[src/rtl/resend_sched.sv]
// rtl/resend_sched.sv - Order ID scheduler: fresh pass-through, queued resend replay with holdoff and fairness.
module resend_sched #(
    parameter int ID_W       = 4,
    parameter int FIFO_DEPTH = 4,
    parameter int HOLDOFF    = 8,
    parameter int MAX_BURST  = 2
) (
    input  logic                              clk,
    input  logic                              rst,
    input  logic                              new_vld,
    input  logic [ID_W-1:0]                   new_id,
    output logic                              new_rdy,
    input  logic                              resend_en,
    input  logic [ID_W-1:0]                   resend_id,
    output logic                              issue_vld,
    output logic [ID_W-1:0]                   issue_id,
    output logic                              issue_resend,
    input  logic                              issue_rdy,
    output logic [$clog2(FIFO_DEPTH+1)-1:0]   pend_cnt,
    output logic                              ovf
);

    localparam int PW = $clog2(FIFO_DEPTH);
    localparam int CW = $clog2(FIFO_DEPTH+1);
    localparam int HW = $clog2(HOLDOFF+1);
    localparam int BW = $clog2(MAX_BURST+1);

    typedef enum logic [1:0] {S_NORM, S_HOLD, S_REPLAY, S_FAIR} state_t;

    state_t                state_q, state_d;
    logic [HW-1:0]         hold_q, hold_d;
    logic [BW-1:0]         burst_q, burst_d, burst_inc;
    logic [PW-1:0]         rd_q, wr_q;
    logic [CW-1:0]         count_q, count_d;
    logic [FIFO_DEPTH-1:0] vld_q;
    logic [ID_W-1:0]       mem_q [FIFO_DEPTH];
    logic                  ovf_q;
    logic                  full, pop, push, dup, drop;

    // Queue control; the entry popped this cycle cannot block a re-push of the same ID.
    always_comb begin
        full = (count_q == CW'(FIFO_DEPTH));
        pop  = (state_q == S_REPLAY) && issue_rdy;
        dup  = 1'b0;
        for (int j = 0; j < FIFO_DEPTH; j++) begin
            if (vld_q[j] && (mem_q[j] == resend_id) && !(pop && (rd_q == PW'(j))))
                dup = 1'b1;
        end
        push    = resend_en && !dup && (!full || pop);
        drop    = resend_en && !dup && full && !pop;
        count_d = count_q;
        if (push && !pop)
            count_d = count_q + CW'(1);
        else if (pop && !push)
            count_d = count_q - CW'(1);
    end

    // A push into the slot being popped (full queue) must win, so it is written last.
    always_ff @(posedge clk or posedge rst) begin
        if (rst) begin
            rd_q    <= '0;
            wr_q    <= '0;
            count_q <= '0;
            vld_q   <= '0;
            ovf_q   <= 1'b0;
        end else begin
            if (pop) begin
                vld_q[rd_q] <= 1'b0;
                rd_q        <= rd_q + PW'(1);
            end
            if (push) begin
                vld_q[wr_q] <= 1'b1;
                wr_q        <= wr_q + PW'(1);
            end
            count_q <= count_d;
            if (drop)
                ovf_q <= 1'b1;
        end
    end

    always_ff @(posedge clk) begin
        if (push)
            mem_q[wr_q] <= resend_id;
    end

    always_ff @(posedge clk or posedge rst) begin
        if (rst) begin
            state_q <= S_NORM;
            hold_q  <= '0;
            burst_q <= '0;
        end else begin
            state_q <= state_d;
            hold_q  <= hold_d;
            burst_q <= burst_d;
        end
    end

    always_comb begin
        state_d   = state_q;
        hold_d    = hold_q;
        burst_d   = burst_q;
        burst_inc = (burst_q == BW'(MAX_BURST)) ? burst_q : burst_q + BW'(1);
        case (state_q)
            S_NORM: begin
                if ((count_q != '0) || push) begin
                    state_d = S_HOLD;
                    hold_d  = HW'(HOLDOFF - 1);
                end
            end
            S_HOLD: begin
                if (hold_q == '0)
                    state_d = S_REPLAY;
                else
                    hold_d = hold_q - HW'(1);
            end
            S_REPLAY: begin
                if (pop) begin
                    burst_d = burst_inc;
                    if (count_d == '0) begin
                        state_d = S_NORM;
                        burst_d = '0;
                    end else if ((burst_inc == BW'(MAX_BURST)) && new_vld) begin
                        state_d = S_FAIR;
                    end
                end
            end
            S_FAIR: begin
                if (!new_vld || issue_rdy) begin
                    burst_d = '0;
                    state_d = (count_d != '0) ? S_REPLAY : S_NORM;
                end
            end
            default: state_d = S_NORM;
        endcase
    end

    // Outputs are forced quiet while reset is held, independent of the clock.
    always_comb begin
        issue_vld    = 1'b0;
        issue_id     = '0;
        issue_resend = 1'b0;
        new_rdy      = 1'b0;
        if (!rst) begin
            case (state_q)
                S_NORM, S_FAIR: begin
                    issue_vld = new_vld;
                    issue_id  = new_id;
                    new_rdy   = issue_rdy;
                end
                S_REPLAY: begin
                    issue_vld    = 1'b1;
                    issue_id     = mem_q[rd_q];
                    issue_resend = 1'b1;
                end
                default: ;
            endcase
        end
    end

    assign pend_cnt = count_q;
    assign ovf      = ovf_q;

endmodule
[config.mk]
export PLATFORM = ihp-sg13g2
export DESIGN_NAME = resend_sched
export DESIGN_NICKNAME = d
export VERILOG_FILES = /design/src/rtl/resend_sched.sv
export SDC_FILE = /design/constraint.sdc
export NUM_CORES = 1
export LEC_CHECK = 0
export CORE_MARGIN = 20
export CORE_UTILIZATION = 62
export CTS_CLUSTER_SIZE = 8
export DETAILED_ROUTE_END_ITERATION = 8
export DONT_BUFFER_PORTS = 1
export PLACE_DENSITY = 0.78
export SETUP_SLACK_MARGIN = 0.02
export SLEW_MARGIN = 0
export SYNTH_ARGS = -nofsm -noshare
export SYNTH_HDL_FRONTEND = slang
export SYNTH_SLANG_ARGS = --single-unit
[constraint.sdc]
create_clock -name clk -period 2.4 [get_ports clk]
set_clock_uncertainty 0.2 [all_clocks]
set_input_delay 0.48 -clock clk [delete_from_list [all_inputs] [get_ports clk]]
set_output_delay 0.48 -clock clk [all_outputs]
set_load 0.1 [all_outputs]
==> qor.yml, run 1 <==
status:
  outcome: "finished, final reports clean"
yosys:
  synth_largest_area_cell: "dfrbpq_1"
  avgSynthCellArea_um2: 18.2
  synth_common_cells: "36 x dfrbpq_1, 23 x mux2_1, 21 x xnor2_1"
  ys.flop_type: "dfrbpq_1"
  yosys_warnings: 1
  netlist_instances: 209
  yosys.cell_count.top_type: "dfrbpq_1"
  synth.top_cells.by_area: "dfrbpq_1 46%, mux2_1 11%, xnor2_1 8.0%"
  yosysTopAreaCellShare_pct: 46.4
  syn_area_um2: 3800
  yosysSeqAreaShare_pct: 46.4
  ys_types: 31
  synth.ff_latch_count: 36
clock_network:
  cts_tree: "done"
  cts_buffer_depth: 2
  cts_resized: 0
  htreeDepth: 3
  postCtsSetupRepairBufs: 0
  numCtsBuffers: 9
  clk_latency_ps: 220
  cts_root_buf: "buf_4"
  ctsHoldBuffers: 0
  cts.sinks: 36
  clk_pin_slew_worst_paths_ps: 40
worst_setup_path:
  rrSetupSlack_ps: 410
  reg2reg_from: "state_q[0]"
  path_max_fanout: 6
  crit_arrival_ps: 1450
  path_class: "register to output pin"
  cp-startpoint: "rd_q[1]"
  critPathLaunchType: "register"
  crit_path_end_kind: "output pin"
  cp.required_ps: 1720
layout:
  final_area_um2: 4080
  synthToLayoutAreaGrowth_pct: 7.40
  layout-drive-gt1-share_pct: 7.35
  utilization_pct: 69.4
  antennaDiodeCount: 0
  fin_nets: 256
  final_cells: 245
  n_fill_cell: 281
detailed_routing:
  routed_wirelength_mm: 6.27
  drt_iter0_drc: 82
  firstDrtPassIters: 4
  drc: 0
  dr_wl_metal3_mm: 2.84
  vias_per_cell: 6.42
  drt-wirelength-per-cell_um: 25.6
  vias: 1572
  metal2_length_mm: 3.24
  wl_metal4_um: 192
  postRouteAntennaNets: 0
global_routing:
  grt_pass1_vias: 1593
  overflow: 0
  grt_first_pass_wirelength_mm: 10.1
  track_usage_pct: 6.60
  grt_max_degree: 9
  grt_antenna_before_repair: 0
pwr:
  total_power_mw: 2.70
  p_seq_share_pct: 51.7
  power_frac_clock_pct: 10.4
  p_leak_nw: 133
  powerDensity_nw_per_um2: 661
  internal_power_mw: 1.78
  power_switching_mw: 0.914
  pwr-share-comb_pct: 37.9
  switching_share_pct: 33.9
  vdd.ir_drop.worst_uv: 9760
floorplanning:
  pin_count: 24
  die_area_um2: 14000
  n_tap_cell: 0
  rows: 20
  die_y_um: 118
  core_area_um2: 5880
  chipWidth_um: 118
  initial_utilization_pct: 64.6
timing:
  tightest_slew_ps: 485
  clock.fmax_mhz: 469
  hold_viol: 0
  fin_hold_ws_ps: 84.6
  rsz0062_at_grt: "false"
  setup_viol: 0
  period_needed_ps: 2130
  finalMaxSlewViolations: 0
  timing.setup.tns_ps: 0
  fin_crit_sh_pct: 88.8
  fin_ws_ps: 269
  drv_fanout: 0
  slew_headroom_pct: 80.6
place:
  io_buffers: 0
  gp_congestion: 0.534
  dp_hpwl_mm: 4.85
  placed_cell_area_um2: 3930
  dp.cells: 232
  place_ws_ps: 282
min_path:
  holdCritPathClass: "register to register"
  hp-start: "hold_q[3]"
flow_run:
  cap_viol_max_count: 0
worst max-delay path, stage by stage, from the launching register on:
cell and delay, ps:
dfrbpq_1 290, buf_1 210, mux4_1 280, mux2_1 120
a22oi_1 80, nor2_1 50, buf_2 190
kinds of logic after synthesis:
kind of cell    Yosys count  synth area share, %
simple gates             69                 16.7
flops                    36                 46.4
compound gates           27                 6.92
mux                      27                 15.0
buf+inv                  25                 5.64
xor+xnor                 24                 9.17
other cells               1                0.191
final cells by class:
class / count / area, µm² / area share, %
clock buffer: 9 / 131 / 3.20
inverter: 13 / 70.8 / 1.73
tie: 16 / 116 / 2.85
clock inverter: 4 / 21.8 / 0.534
timing repair buffer: 20 / 152 / 3.73
multi-input combinational: 147 / 1830 / 44.7
sequential: 36 / 1760 / 43.2
layer usage:
metal   global-route usage, %  up-vias  share of wire, %
Metal3                   10.2       30                45
Metal1                      -      813                 -
Metal2                   17.0      729                52
Metal5                      0        -                 0
Metal4                  0.103        0               3.1
worst paths after layout:
kind / to / cells after the start
min reg2reg: hold_q[3] / 1
max in group asynchronous: wr_q[1] / 2
min: hold_q[3] / 1
max: issue_id[0] / 6
max reg2reg: pend_cnt[1] / 8
min in group asynchronous: hold_q[0] / 1
placed cells by master (no fill, tap or decap):
cell type and n:
nand2_2 1, o21ai_1 12, xor2_1 3, a22oi_1 8
or2_1 3, inv_1 17, mux2_1 23, nand2_1 13
buf_2 4, xnor2_1 21, and2_1 3, nor4_2 2
nand3b_1 2, buf_1 16, nand2b_1 3, mux4_1 4
nor2_1 17, dfrbpq_1 36, a21oi_1 6, or3_1 1
buf_4 9, nor2b_1 2, nor3_1 6, tiehi 16
a21o_1 1, or4_1 1, nor3_2 2, nand4_1 8
nand3_1 5
power groups by stage:
stage | clock network, mW | logic (mW) | registers, mW
floorplan | 0 | 0.820 | 1.42
global placement | 0 | 0.980 | 1.39
detailed placement | 0 | 1.01 | 1.40
CTS | 0.287 | 1.02 | 1.39
global route | 0.312 | 1.10 | 1.42
finish | 0.281 | 1.02 | 1.40
flip-flops by register name, summed over array words and instances, names as in the netlist:
signal / flops
rd_q: 2
mem_q: 16
ovf: 1
vld_q: 4
state_q: 2
burst_q: 2
hold_q: 4
pend_cnt: 3
wr_q: 2
(Power assumes the default switching activity.)
==> run 2: changes to the inputs <==
--- a/config.mk
+++ b/config.mk
@@ -10,7 +10,7 @@
 export CTS_CLUSTER_SIZE = 8
 export DETAILED_ROUTE_END_ITERATION = 8
 export DONT_BUFFER_PORTS = 1
-export PLACE_DENSITY = 0.78
+export PLACE_DENSITY = 0.81
 export SETUP_SLACK_MARGIN = 0.02
 export SLEW_MARGIN = 0
 export SYNTH_ARGS = -nofsm -noshare
==> run 2 against run 1 <==
Net effect:
- cell area did not move
- routed wire length up 2.1%
- power up 0.24%
- highest routed layer unchanged
==> qor.yml, run 2 (synthesis gave the netlist of run 1 again) <==
worst_setup_path:
  crit_path_end_kind: "output pin"
  path_class: "register to output pin"
  critPathLaunchType: "register"
  crit_arrival_ps: 1470  # +20 ps
  cp.required_ps: 1720  # about the same
  path_max_fanout: 7  # +1
layout:
  synthToLayoutAreaGrowth_pct: 7.40  # unchanged
  largest_reg_flops: 16  # unchanged
  final_area_um2: 4080  # unchanged
  final_cells: 245  # unchanged
  layout-drive-gt1-share_pct: 7.35  # unchanged
  mostFrequentLayoutCell: "dfrbpq_1"
  utilization_pct: 69.4  # unchanged
  layout_common_cells: "36 x dfrbpq_1, 23 x mux2_1, 21 x xnor2_1"
  largest-register: "mem_q"
  largestRegisters: "mem_q x16, hold_q x4, vld_q x4"
  antennaDiodeCount: 0  # unchanged
  fin_nets: 256  # unchanged
clock_network:
  cts_tree: "done"
  ctsHoldBuffers: 0  # unchanged
  cts.sinks: 36  # unchanged
  cts_resized: 0  # unchanged
  postCtsSetupRepairBufs: 0  # unchanged
  cts_root_buf: "buf_4"
  cts_buffer_depth: 2  # unchanged
  numCtsBuffers: 9  # unchanged
  htreeDepth: 3  # unchanged
  clk_latency_ps: 220  # about the same
  clk_pin_slew_worst_paths_ps: 40  # about the same
pwr:
  total_power_mw: 2.70  # +0.24%
  vdd.ir_drop.worst_uv: 6940  # -29%
  powerDensity_nw_per_um2: 662  # +0.24%
  p_leak_nw: 134  # +1.2%
timing:
  tightest_slew_ps: 490  # +4.63 ps
  fin_crit_sh_pct: 89.7  # +0.94 points
  timing.setup.tns_ps: 0  # unchanged
  rsz0062_at_grt: "false"
  finalMaxSlewViolations: 0  # unchanged
  fin_hold_ws_ps: 84.6  # -0.0703 ps
  setup_viol: 0  # unchanged
  clock.fmax_mhz: 464  # -1.1%
  fin_ws_ps: 246  # -22.6 ps
  drv_fanout: 0  # unchanged
  hold_viol: 0  # unchanged
  period_needed_ps: 2150  # +22.6 ps
  slew_headroom_pct: 80.5  # -0.18 points
global_routing:
  grt_first_pass_wirelength_mm: 10.5  # +3.8%
  grt_pass1_vias: 1638  # +2.8%
  overflow: 0  # unchanged
  grt_antenna_before_repair: 0  # unchanged
  track_usage_pct: 6.84  # +0.24 points
  grt_max_degree: 9  # unchanged
detailed_routing:
  drc: 0  # unchanged
  metal2_length_mm: 3.33  # +2.7%
  drt-wirelength-per-cell_um: 26.1  # +2.1%
  drt_iter0_drc: 68  # -17%
  vias_per_cell: 6.49  # +1.1%
  firstDrtPassIters: 4  # unchanged
  wl_metal4_um: 252  # +31%
  postRouteAntennaNets: 0  # unchanged
  dr_wl_metal3_mm: 2.82  # -0.49%
  topRoutingLayerUsed: "Metal4"
  vias: 1589  # +1.1%
  routed_wirelength_mm: 6.40  # +2.1%
place:
  io_buffers: 0  # unchanged
  dp_hpwl_mm: 5.05  # +4.1%
  dp.cells: 232  # unchanged
  placed_cell_area_um2: 3930  # unchanged
  place_ws_ps: 209  # -73.1 ps
  gp_congestion: 0.515  # -3.5%
floorplanning:
  core_area_um2: 5880  # unchanged
  initial_utilization_pct: 64.6  # unchanged
  die_y_um: 118  # unchanged
  pin_count: 24  # unchanged
  n_tap_cell: 0  # unchanged
  rows: 20  # unchanged
  die_area_um2: 14000  # unchanged
  chipWidth_um: 118  # unchanged
min_path:
  holdCritPathClass: "register to register"
status:
  outcome: "finished, final reports clean"
flow_run:
  cap_viol_max_count: 0  # unchanged
[run 2: cell counts in the layout (fill, tap and decap cells not counted)]
Identical to the previous run, type by type.
[run 2: worst paths after layout]
check,from,to,slack [ps],depth (start not counted)
max reg2reg,state_q[0],pend_cnt[1],330,8
max in group asynchronous,rst,vld_q[0],1380,2
min in group asynchronous,rst,hold_q[2],310,1
min,hold_q[3],hold_q[3],80,1
max,rd_q[1],issue_id[0],250,6
min reg2reg,hold_q[3],hold_q[3],80,1
[run 2: worst max-delay path, stage by stage (launching register included)]
cell and delay, ps:
dfrbpq_1 280, buf_1 200, mux4_1 280, mux2_1 130
a22oi_1 110, nor2_1 60, buf_2 200
[run 2: layout make-up]
cell class	instances	area [µm²]
multi-input combinational	147	1830
clock inverter	4	21.8
timing repair buffer	20	152
sequential	36	1760
fill	275	1800
clock buffer	9	131
inverter	13	70.8
tie	16	116
[run 2: metal layers]
layer | vias to the layer above | GRT usage [%]
Metal2 | 726 | 17.7
Metal5 | - | 0
Metal4 | 0 | 0
Metal3 | 49 | 10.6
Metal1 | 814 | -
[run 2: power by group]
group	switching, mW	internal, mW
registers	0.234	1.19
logic	0.549	0.454
clock network	0.137	0.142
==> run 3: changes to the inputs <==
--- a/config.mk
+++ b/config.mk
@@ -5,12 +5,15 @@
 export SDC_FILE = /design/constraint.sdc
 export NUM_CORES = 1
 export LEC_CHECK = 0
+export CELL_PAD_IN_SITES_DETAIL_PLACEMENT = 2
+export CELL_PAD_IN_SITES_GLOBAL_PLACEMENT = 2
 export CORE_MARGIN = 20
-export CORE_UTILIZATION = 62
+export CORE_UTILIZATION = 43
 export CTS_CLUSTER_SIZE = 8
 export DETAILED_ROUTE_END_ITERATION = 8
 export DONT_BUFFER_PORTS = 1
-export PLACE_DENSITY = 0.81
+export HOLD_SLACK_MARGIN = 0.15
+export PLACE_DENSITY_LB_ADDON = 0.1
 export SETUP_SLACK_MARGIN = 0.02
 export SLEW_MARGIN = 0
 export SYNTH_ARGS = -nofsm -noshare
==> run 3 against run 2 <==
Net effect:
- clock power increased by 3%
- highest routed layer unchanged
- combinational power grew 15%
- sequential power about the same
- non-clock buffer count grew 13
- first-iteration DRC count fell by 5.9%
- final cell count rose by 5.3%
- critical path depth did not move
- cell area increased by 5.0%
- largest cell class unchanged
- die area grew 28%
- hold slack better by 59 ps
- setup slack about the same
- flip-flop and latch count stayed put
==> qor.yml, run 3 (synthesis gave the netlist of run 1 again) <==
status:
  outcome: "finished, final reports clean"
clock_network:
  clk_pin_slew_worst_paths_ps: 40  # about the same
  cts_buffer_depth: 2  # unchanged
  clk_latency_ps: 230  # about the same
  htreeDepth: 3  # unchanged
  numCtsBuffers: 9  # unchanged
  cts.sinks: 36  # unchanged
  postCtsSetupRepairBufs: 0  # unchanged
  cts_root_buf: "buf_4"
  cts_tree: "done"
layout:
  final_cells: 258  # +5.3%
  layout_common_cells: "36 x dfrbpq_1, 23 x mux2_1, 21 x xnor2_1"
  synthToLayoutAreaGrowth_pct: 12.8
  largest_reg_flops: 16  # unchanged
  fin_nets: 269  # +5.1%
  antennaDiodeCount: 0  # unchanged
  largest-register: "mem_q"
  utilization_pct: 50.4  # -19 points
  layout-drive-gt1-share_pct: 6.98  # -0.37 points
  largestRegisters: "mem_q x16, hold_q x4, vld_q x4"
  mostFrequentLayoutCell: "dfrbpq_1"
place:
  dp.cells: 233  # +0.43%
  io_buffers: 0  # unchanged
  dp_hpwl_mm: 5.80  # +15%
  gp_congestion: 0.478  # -7.1%
min_path:
  holdPathStages: 1  # unchanged
  holdCritPathClass: "register to register"
timing:
  fin_crit_sh_pct: 89.7  # about the same
  finalMaxSlewViolations: 0  # unchanged
  timing.setup.tns_ps: 0  # unchanged
  setup_viol: 0  # unchanged
  period_needed_ps: 2150  # -0.372 ps
  rsz0062_at_grt: "false"
  hold_viol: 0  # unchanged
  slew_headroom_pct: 80.5  # about the same
  drv_fanout: 0  # unchanged
  tightest_slew_ps: 490  # +0.141 ps
  clock.fmax_mhz: 464  # about the same
floorplanning:
  rows: 24  # +20%
  n_tap_cell: 0  # unchanged
  die_y_um: 134  # +13%
  pin_count: 24  # unchanged
  chipWidth_um: 134  # +13%
  die_area_um2: 18000  # +28%
  initial_utilization_pct: 44.7  # -20 points
  core_area_um2: 8490  # +44%
global_routing:
  track_usage_pct: 6.40  # -0.43 points
  grt_max_degree: 9  # unchanged
  grt_first_pass_wirelength_mm: 12.3  # +17%
  grt_antenna_before_repair: 0  # unchanged
  grt_pass1_vias: 1790  # +9.3%
  overflow: 0  # unchanged
detailed_routing:
  dr_wl_metal3_mm: 3.15  # +12%
  drt-wirelength-per-cell_um: 29.9  # +14%
  postRouteAntennaNets: 0  # unchanged
  routed_wirelength_mm: 7.70  # +20%
  vias: 1636  # +3.0%
  drc: 0  # unchanged
  wl_metal4_um: 35  # -86%
  metal2_length_mm: 4.51  # +36%
  vias_per_cell: 6.34  # -2.2%
  firstDrtPassIters: 4  # unchanged
  drt_iter0_drc: 64  # -5.9%
worst_setup_path:
  r2r_cells: 9  # +1
  path_max_fanout: 8  # +1
  crit_arrival_ps: 1470  # about the same
  cp.required_ps: 1720  # about the same
  critPathLaunchType: "register"
  path_class: "register to output pin"
  crit_path_end_kind: "output pin"
pwr:
  total_power_mw: 2.82  # +4.5%
  vdd.ir_drop.worst_uv: 3940  # -43%
  powerDensity_nw_per_um2: 659  # -0.46%
  p_leak_nw: 279  # +110%
flow_run:
  cap_viol_max_count: 0  # unchanged
## run 3: per-layer routing
layer / vias to the layer above / track usage, % / part of all wire, %
Metal4: 0 / 0 / 0.45
Metal1: 835 / - / -
Metal3: 14 / 8.91 / 41
Metal5: - / 0 / 0
Metal2: 787 / 17.9 / 59
## run 3: report_power, final
| group | switching [mW] | total [mW] | internal (mW) |
|---|---|---|---|
| sequential | 0.205 | 1.39 | 1.19 |
| combinational | 0.614 | 1.15 | 0.532 |
| clock | 0.145 | 0.287 | 0.142 |
## run 3: stage by stage
stage | hold WS [ps] | setup slack [ps] | instance area, µm²
final | 144 | 247 | 4280
after global routing | 158 | 143 | 4280
after CTS | 150 | 236 | 4270
after detailed placement | 77.6 | 173 | 3940
after global placement | 66.9 | 271 | 3940
after floorplan | 57.3 | 322 | 3920
## run 3: timing repair
action	CTS	global route
hold endpoints to repair	11	1
resized for setup	0	0
hold buffers	11	1
## run 3: path summary, 6_finish.rpt
kind | start | endpoint | slack [ps]
worst max-delay path | rd_q[1] | issue_id[2] | 250
worst min-delay path | wr_q[1] | wr_q[1] | 140
worst max register to register | state_q[0] | hold_q[2] | 330
worst min register to register | wr_q[1] | wr_q[1] | 140
max in group asynchronous | rst | wr_q[1] | 1330
min in group asynchronous | rst | hold_q[1] | 360
## run 3: area by class of cell
cell class	count	area, µm²
inverter	13	70.8
timing repair buffer	33	356
multi-input combinational	147	1830
clock buffer	9	131
tie	16	116
clock inverter	4	21.8
fill	535	4210
sequential	36	1760
## run 3: worst max-delay path: stages (launching register included)
cell and delay [ps]:
dfrbpq_1 330, buf_1 190, mux4_1 260, mux2_1 120
a22oi_1 90, nor2_1 60, buf_2 200
